===== config.mk =====
export PLATFORM = asap7
export DESIGN_NAME = serial_adder
export DESIGN_NICKNAME = d
export VERILOG_FILES = /design/src/rtl/FA.sv /design/src/rtl/serial_adder.sv
export SDC_FILE = /design/constraint.sdc
export NUM_CORES = 1
export LEC_CHECK = 0
export BUFFER_PORTS_ARGS = -buffer_cell BUFx2_ASAP7_75t_R
export CAP_MARGIN = 30
export CORE_UTILIZATION = 41
export CORNER = BC
export CTS_BUF_LIST = BUFx8_ASAP7_75t_R
export DETAILED_ROUTE_END_ITERATION = 7
export GPL_TIMING_DRIVEN = 0
export PLACE_DENSITY = 0.65
export SYNTH_ARGS = -nofsm -noshare
export SYNTH_HDL_FRONTEND = slang
export SYNTH_SLANG_ARGS = --single-unit

===== constraint.sdc =====
# times in ps, capacitances in fF
create_clock -name clk -period 366 [get_ports clk]
set_input_delay 36.6 -clock clk [delete_from_list [all_inputs] [get_ports clk]]
set_output_delay 36.6 -clock clk [all_outputs]
set_load 5 [all_outputs]

===== src/rtl/FA.sv =====
// One-bit full adder cell; the only arithmetic datapath element of the serial adder.
module FA (
    input  logic a,
    input  logic b,
    input  logic cin,
    output logic sum,
    output logic cout
);

    assign sum  = a ^ b ^ cin;
    assign cout = (a & b) | (cin & (a ^ b));

endmodule


===== src/rtl/serial_adder.sv =====
// Bit-serial WIDTH-bit adder: operands shift LSB-first through one FA cell,
// carry is held in a flip-flop, and the result is published as a registered word.
module serial_adder #(
    parameter int WIDTH = 8
) (
    input  logic             clk,
    input  logic             rst,
    input  logic             start,
    input  logic [WIDTH-1:0] a,
    input  logic [WIDTH-1:0] b,
    input  logic             cin,
    output logic             busy,
    output logic             done,
    output logic [WIDTH-1:0] sum,
    output logic             cout
);

    localparam int CW = $clog2(WIDTH + 1);
    localparam logic [1:0] IDLE = 2'd0;
    localparam logic [1:0] RUN  = 2'd1;
    localparam logic [1:0] DONE = 2'd2;
    localparam logic [CW-1:0] LAST = CW'(WIDTH - 1);

    logic [1:0]       state;
    logic [1:0]       next_state;
    logic [WIDTH-1:0] a_sh;
    logic [WIDTH-1:0] b_sh;
    logic             carry;
    logic [CW-1:0]    cnt;
    logic             fa_sum;
    logic             fa_cout;
    logic [WIDTH-1:0] result;
    logic             accept;
    logic             last;

    FA u_fa (
        .a    (a_sh[0]),
        .b    (b_sh[0]),
        .cin  (carry),
        .sum  (fa_sum),
        .cout (fa_cout)
    );

    assign accept = start && ((state == IDLE) || (state == DONE));
    assign last   = (state == RUN) && (cnt == LAST);

    // The accumulator holds only the WIDTH-1 low sum bits; the final bit comes
    // straight from the FA on the completion edge, so WIDTH=1 needs no accumulator.
    if (WIDTH == 1) begin : g_no_acc
        assign result = fa_sum;
    end else begin : g_acc
        logic [WIDTH-2:0] acc;
        logic [WIDTH-2:0] acc_next;

        if (WIDTH == 2) begin : g_w2
            assign acc_next = fa_sum;
        end else begin : g_wn
            assign acc_next = {fa_sum, acc[WIDTH-2:1]};
        end

        always_ff @(posedge clk) begin
            if (rst) begin
                acc <= '0;
            end else if (state == RUN) begin
                acc <= acc_next;
            end
        end

        assign result = {fa_sum, acc};
    end

    always_comb begin
        next_state = IDLE;
        case (state)
            IDLE:    next_state = start ? RUN : IDLE;
            RUN:     next_state = last ? DONE : RUN;
            DONE:    next_state = start ? RUN : IDLE;
            default: next_state = IDLE;
        endcase
    end

    always_ff @(posedge clk) begin
        if (rst) begin
            state <= IDLE;
            busy  <= 1'b0;
            done  <= 1'b0;
            a_sh  <= '0;
            b_sh  <= '0;
            carry <= 1'b0;
            cnt   <= '0;
            sum   <= '0;
            cout  <= 1'b0;
        end else begin
            state <= next_state;
            busy  <= (next_state == RUN);
            done  <= (next_state == DONE);
            if (accept) begin
                a_sh  <= a;
                b_sh  <= b;
                carry <= cin;
                cnt   <= '0;
            end else if (state == RUN) begin
                a_sh  <= a_sh >> 1;
                b_sh  <= b_sh >> 1;
                carry <= fa_cout;
                cnt   <= cnt + CW'(1);
            end
            if (last) begin
                sum  <= result;
                cout <= fa_cout;
            end
        end
    end

endmodule


==> run summary, run 1 <==
• completed — status
• 0 — number of buffers inserted for hold repair after clock tree synthesis
• 0.5359 — last weighted congestion value of the routability-driven placer
• 0.4169 — sequential share of the synthesized area
• 163 ps — data arrival time at the worst-slack endpoint
• 1807 — number of global-route vias before repair
• 29 — count of input and output buffers
• 0 — count of max-cap constraint violations
• 10.16 microns — Die Width
• 0 — Inserted Diodes
• 0 — number of design rule violations left after detail routing
• 0 — final setup violating endpoints
• 41 — initial DRC count
• flop — element type at the critical path start
• false — setup repair after global routing missed its margin
• 506 microns — Final Routed Wirelength
• 0 — fin. max-slew vios
• 252 — Final Net Count
• 356.7 microns — Detailed Place HPWL
• 329 ps — Required @ worst endpoint
• 14.50 ps — tightest hold margin
• 335 — layout filler cell count
• 5 — cts bufs inserted
• 18.01% — area growth from synthesis to layout
• DFFHQNx1_ASAP7_75t_R — cell with the most instances after synthesis
• 0 — Post-CTS Setup Inserts
• 0 — grt total ovfl
• 39 — number of flip-flops and latches in the synthesized netlist
• 10.16 microns — height of the die
• 14 — pin count of the biggest net entering global routing
• 0.3836 — fraction of final layout cells sized beyond drive strength 1
• 0.7929 — worst relative slew slack
• 37 ps — insertion delay to the later sink of the worst-skew pair
• 103.1 sq um — Die ar.
• 66.28 ps — slew at the pin closest to its max-slew limit
• 1.745 microns — post-DR wirelength/cell
• 2 — H-tree depth
• 0 — post-CTS sizing
• DFFHQNx1_ASAP7_75t_R 42%, AOI211x1_ASAP7_75t_R 8.3%, AOI221x1_ASAP7_75t_R 6.7% — dominant cells by area after synthesis
• 0 ps — accumulated negative setup slack
• in2reg — Min-Delay Path Class
• 32.19 sq um — final design instance area without fill
• 1897 — routed vias
• 63.42 sq um — Core Area
• 4999 MHz — upper clock frequency limit
• 0 — share of synthesized flip-flops with an asynchronous set or reset
• 0.4169 — area fraction of the dominant cell type after synthesis
• 13 ps — clock slew seen by the registers of the worst setup and hold paths
• 195 — Post-Synthesis Cells
• output pin — sort of element at the end of the critical path
• 3 — count of TritonRoute iterations in the first routing pass
• 2 — maximum root-to-sink buffer count
• done — clock tree from TritonCTS
• 27.28 sq um — area of the mapped netlist
• 0.06320 — total track usage
• 39 — CTS sink count
• 200.0 ps — final critical path time including I/O delays and setup
• 27 — number of different library cells in the post-synthesis netlist
• DFFHQNx1_ASAP7_75t_R — biggest area consumer among synthesized cells
• DFFHQNx1_ASAP7_75t_R — Main synth FF type
• 0.4301 — initial core utilization
• BUFx8_ASAP7_75t_R — clock root buffer
• 31 — Boundary Pins
• 29 — row count
• 18.55 nW — Static Leakage
• 31.08 sq um — dpl cell area
• reg2out — Worst Path Class, Setup
• 0 — total count of hold-check failures in the final report
• 6.541 — post-DR vias/cell
• 10 — Max Fanout on Critical Path
• 822 microns — global-route wire length before repair
• 11340 nW/um^2 — total power divided by cell area
• 2.817 mV — peak supply drop
• 216 — post-synthesis net count
• 0.1399 sq um — Mapped Avg Cell Area
• 39 x DFFHQNx1_ASAP7_75t_R, 32 x INVx1_ASAP7_75t_R, 17 x AND2x2_ASAP7_75t_R — top cell types by occurrence after synthesis
• 1 — synthesis warning total
• 0 — number of routed nets with antenna violations
• 1.837 ps — clk_skew
• 0.5466 — final period utilization
[critical path: stages (launching register included)]
cell	delay [ps]
DFFHQNx1_ASAP7_75t_R	50
INVx2_ASAP7_75t_R	23
BUFx2_ASAP7_75t_R	28
BUFx2_ASAP7_75t_R	24
[power by group]
part | internal (W) | total, W | switching [W]
clock | 0.0000664 | 0.000127 | 0.0000611
combinational | 0.0000291 | 0.0000577 | 0.0000286
sequential | 0.000174 | 0.000180 | 0.00000574
[flip-flops by register name, indices dropped and copies added, names as in the netlist]
| name | flops |
|---|---|
| carry | 1 |
| b_sh | 8 |
| done | 1 |
| cout | 1 |
| g_acc.acc | 7 |
| a_sh | 8 |
| busy | 1 |
| cnt | 4 |
| sum | 8 |
[per-layer routing]
layer | global-route usage | wire (microns) | vias up
M1 | - | - | 760
M2 | 0.1461 | 211 | 1025
M3 | 0.1192 | 238 | 89
M4 | 0.02297 | 39 | 23
M5 | 0.02057 | 18 | 0
M6 | 0 | 0 | 0
M7 | 0 | 0 | -
[kinds of logic after synthesis]
| family | after synthesis | share of synthesized area |
|---|---|---|
| AO/OA/AOI/OAI | 61 | 0.3148 |
| AND/OR/NAND/NOR | 43 | 0.1491 |
| flip-flops | 39 | 0.4169 |
| adder cells (fa/ha/maj) | 1 | 0.007483 |
| buffers and inverters | 51 | 0.1117 |
[metrics by stage]
step / total power (W) / setup WS, ps / utilization / std cells
after floorplan: 0.0002322 / 217.5 / - / 195
after global placement: 0.0002422 / 205.6 / 0.4901 / 282
after CTS: 0.0003664 / 165.7 / 0.5076 / 290
final: 0.0003650 / 166.0 / 0.5076 / 290
after detailed placement: 0.0002424 / 207.0 / 0.4901 / 282
after global routing: 0.0003731 / 160.7 / 0.5076 / 290
[cell type report]
cell class,instances,area [sq um],share of cell area
Clock inverter,3,0.2333,0.007246
Buffer,17,1.502,0.04665
Sequential cell,39,11.37,0.3533
Clock buffer,5,0.8748,0.02717
Multi-Input combinational cell,105,12.86,0.3995
Inverter,34,1.545,0.04801
Tap cell,58,1.691,0.05254
Timing Repair Buffer,29,2.114,0.06567
[worst paths after layout]
| check | from | end | slack [ps] | cells past startpoint |
|---|---|---|---|---|
| worst min-delay path | rst | sum[7] | 15 | 2 |
| worst min register to register | g_acc.acc[0] | g_acc.acc[0] | 39 | 1 |
| worst max register to register | busy | sum[5] | 205 | 4 |
| worst max-delay path | busy | busy | 166 | 3 |
[cell usage in the layout, fill, tap and decap left out, drive strengths merged]
master | synthesis | final
AND2 | 17 | 17
AND3 | 11 | 11
AND5 | 1 | 1
AO21 | 8 | 8
AO31 | 1 | 1
AO32 | 15 | 15
AOI211 | 13 | 13
AOI221 | 9 | 9
BUF | 17 | 51
DFFHQN | 39 | 39
FA | 1 | 1
INV | 34 | 37
NAND2 | 2 | 2
NOR2 | 1 | 1
NOR3 | 1 | 1
OA21 | 6 | 6
OA211 | 6 | 6
OA31 | 1 | 1
OAI21 | 1 | 1
OAI22 | 1 | 1
OR2 | 1 | 1
OR3 | 8 | 8
OR5 | 1 | 1
(Power assumes the default switching activity.)
==> run 2: changes to the inputs <==
Clock period 366 ps to 200 ps, I/O delays scaled along.
==> run 2 against run 1 <==
Effect of this change: clock-buffer cell count unchanged; global-route usage unchanged; hold slack worse by 6.5 ps; worst setup slack worse by 150 ps; critical endpoint unchanged.
==> run summary, run 2 (same netlist as run 1, synthesis figures left out) <==
• completed — status, unchanged
• BUFx2_ASAP7_75t_R — most common cell after layout, fill and taps aside, unchanged
• 59 — initial DRC count, was 41
• reg2out — Worst Path Class, Setup, unchanged
• 0 — number of design rule violations left after detail routing, unchanged
• buffers and inverters — cell class contributing the biggest share of worst-path delay, unchanged
• 356.7 microns — Detailed Place HPWL, unchanged
• 184.4 ps — final critical path time including I/O delays and setup
• 0.0001744 W — net switching power figure, was 0.00009542 W
• 29 — row count, unchanged
• 63.42 sq um — Core Area, unchanged
• 2 — H-tree depth, unchanged
• 5.149 mV — peak supply drop, was 2.817 mV
• 505 microns — Final Routed Wirelength, was 506 microns
• 1.735 microns — post-DR wirelength/cell, was 1.745 microns
• 5 — cts bufs inserted, unchanged
• 0 ps — accumulated negative setup slack, unchanged
• 41 x BUFx2_ASAP7_75t_R, 39 x DFFHQNx1_ASAP7_75t_R, 32 x INVx1_ASAP7_75t_R, 17 x AND2x2_ASAP7_75t_R, 15 x AO32x1_ASAP7_75t_R — commonest non-fill, non-tap cells in the layout, was 40 x BUFx2_ASAP7_75t_R, 39 x DFFHQNx1_ASAP7_75t_R, 32 x INVx1_ASAP7_75t_R, 17 x AND2x2_ASAP7_75t_R, 15 x AO32x1_ASAP7_75t_R
• 0 — final setup violating endpoints, unchanged
• 0.0006681 W — total power draw, was 0.0003650 W
• 18.59 nW — Static Leakage, was 18.55 nW
• 31 — Boundary Pins, unchanged
• 29 — count of input and output buffers, unchanged
• 0.3863 — fraction of final layout cells sized beyond drive strength 1, was 0.3836
• 5422 MHz — upper clock frequency limit
• 0.0004936 W — cell internal pwr, was 0.0002696 W
• 3 — CP Buf/Inv Count, unchanged
• 0.159 — Comb power frac, was 0.158
• 103.1 sq um — Die ar., unchanged
• a_sh: 8 flops, b_sh: 8 flops, sum: 8 flops — largest registers in the final layout, unchanged
• 14 — pin count of the biggest net entering global routing, unchanged
• 253 — Final Net Count, was 252
• sum[5] — capturing point of the worst reg2reg path, unchanged
• 10.16 microns — Die Width, unchanged
• done — clock tree from TritonCTS, unchanged
• 0 — grt total ovfl, unchanged
• 6.567 — post-DR vias/cell, was 6.541
• 0.06320 — total track usage, unchanged
• 20710 nW/um^2 — total power divided by cell area, was 11340 nW/um^2
• 0 — count of max-cap constraint violations, unchanged
• 10 — Max Fanout on Critical Path, unchanged
• 291 — non-filler instance count after layout, was 290
• 3 — hold path depth, was 2
• flop — element type at the critical path start, unchanged
• 0.493 — fraction of power consumed by sequential logic, about the same
• 0.4301 — initial core utilization, unchanged
• 50 ps — stage delay of the slowest cell on the critical path, about the same
• busy — FF-to-FF Start, unchanged
• 0.349 — part of the power in the clock network, about the same
• a_sh[3] — worst hold endpoint, was sum[7]
• 0.9221 — final period utilization
• 0 — Post-CTS Setup Inserts, unchanged
• 4 — worst reg-to-reg path cell count, unchanged
• 180 ps — Required @ worst endpoint, was 329 ps
• 1911 — routed vias, was 1897
• BUFx2_ASAP7_75t_R — CP dominant cell by count, unchanged
• 3 — critical path depth in cells, unchanged
• 13 ps — clock slew seen by the registers of the worst setup and hold paths, about the same
• 66.94 ps — slew at the pin closest to its max-slew limit, was 66.28 ps
• 39 ps — Reg2Reg Setup Slack, was 205 ps
• 1810 — number of global-route vias before repair, was 1807
• in2reg — Min-Delay Path Class, unchanged
• 282 — placed cell count, unchanged
• 18.28% — area growth from synthesis to layout, was 18.01%
• a[3] — Worst Min Path Start, was rst
• output pin — sort of element at the end of the critical path, unchanged
• 0 — Inserted Diodes, unchanged
• 0.2611 — proportion of total power due to net switching, was 0.2614
• 37 ps — insertion delay to the later sink of the worst-skew pair, about the same
• 0.5087 — utilization after layout, was 0.5076
• 2 — maximum root-to-sink buffer count, unchanged
• BUFx8_ASAP7_75t_R — clock root buffer, unchanged
• 0.5359 — last weighted congestion value of the routability-driven placer, unchanged
• 164 ps — data arrival time at the worst-slack endpoint, was 163 ps
• 823 microns — global-route wire length before repair, was 822 microns
• 0 — number of routed nets with antenna violations, unchanged
• INVx2, BUFx2, BUFx2 — worst-path cell chain, unchanged
• 10.16 microns — height of the die, unchanged
• 0 — total count of hold-check failures in the final report, unchanged
• 2.001 ps — clk_skew, was 1.837 ps
• 0.7908 — worst relative slew slack, was 0.7929
• DFFHQNx1_ASAP7_75t_R — Critical-path top delay cell, unchanged
• 0 — fin. max-slew vios, unchanged
• false — setup repair after global routing missed its margin, unchanged
• 39 — CTS sink count, unchanged
• 2 — count of TritonRoute iterations in the first routing pass, was 3
==> run 2: cell types whose count changed in the layout (fill, tap and decap cells not counted) <==
cell / delta
BUFx2_ASAP7_75t_R: +1
==> run 2: worst register-to-register path, stage by stage, from the launching register on <==
cell and delay [ps]:
DFFHQNx1_ASAP7_75t_R 50, BUFx6f_ASAP7_75t_R 24, OR5x1_ASAP7_75t_R 40, BUFx6f_ASAP7_75t_R 20
AOI221x1_ASAP7_75t_R 16
==> run 2: power groups by stage <==
stage	combinational [W]	sequential (W)	clock, W
after floorplan	0.0000879	0.000337	0
after global placement	0.000105	0.000338	0
after detailed placement	0.000105	0.000338	0
after CTS	0.000106	0.000329	0.000235
after global routing	0.000111	0.000330	0.000242
final	0.000106	0.000329	0.000233
==> run 2: timing repair <==
item,4_1_cts,5_1_grt
setup endpoints to repair,0,0
hold buffers,1,0
gates resized for setup,0,0
endpoints found under the hold margin,4,0
==> run 2: layer usage <==
metal,routed length (microns),track usage,up-vias
M7,0,0,-
M6,0,0,0
M5,18,0.02057,0
M4,41,0.02337,23
M3,234,0.1192,96
M2,211,0.1458,1030
M1,-,-,762
==> run 2: how the worst max path moves through the flow <==
stage,startpoint,end,slack [ps]
after CTS,busy,busy,16
after floorplan,busy,cout,52
after detailed placement,busy,cout,44
after global placement,busy,sum[7],44
final,busy,busy,16
after global routing,busy,busy,11
==> run 2: cell type report <==
type	count	area, sq um
buffer	17	1.502
clock buffer	5	0.8748
clock inverter	3	0.2333
fill	335	31.16
inverter	34	1.545
multi-input combinational	105	12.86
sequential	39	11.37
tap	58	1.691
timing repair buffer	30	2.187
==> run 2: per-stage QoR <==
step	setup WS [ps]	hold WS (ps)	area [sq um]
2_1_floorplan	51.52	29.07	27.28
3_3_place_gp	43.61	37.11	31.08
3_5_place_dp	43.64	37.25	31.08
4_1_cts	16.27	8.186	32.27
5_1_grt	11.30	7.740	32.27
6_report	15.57	8.043	32.27
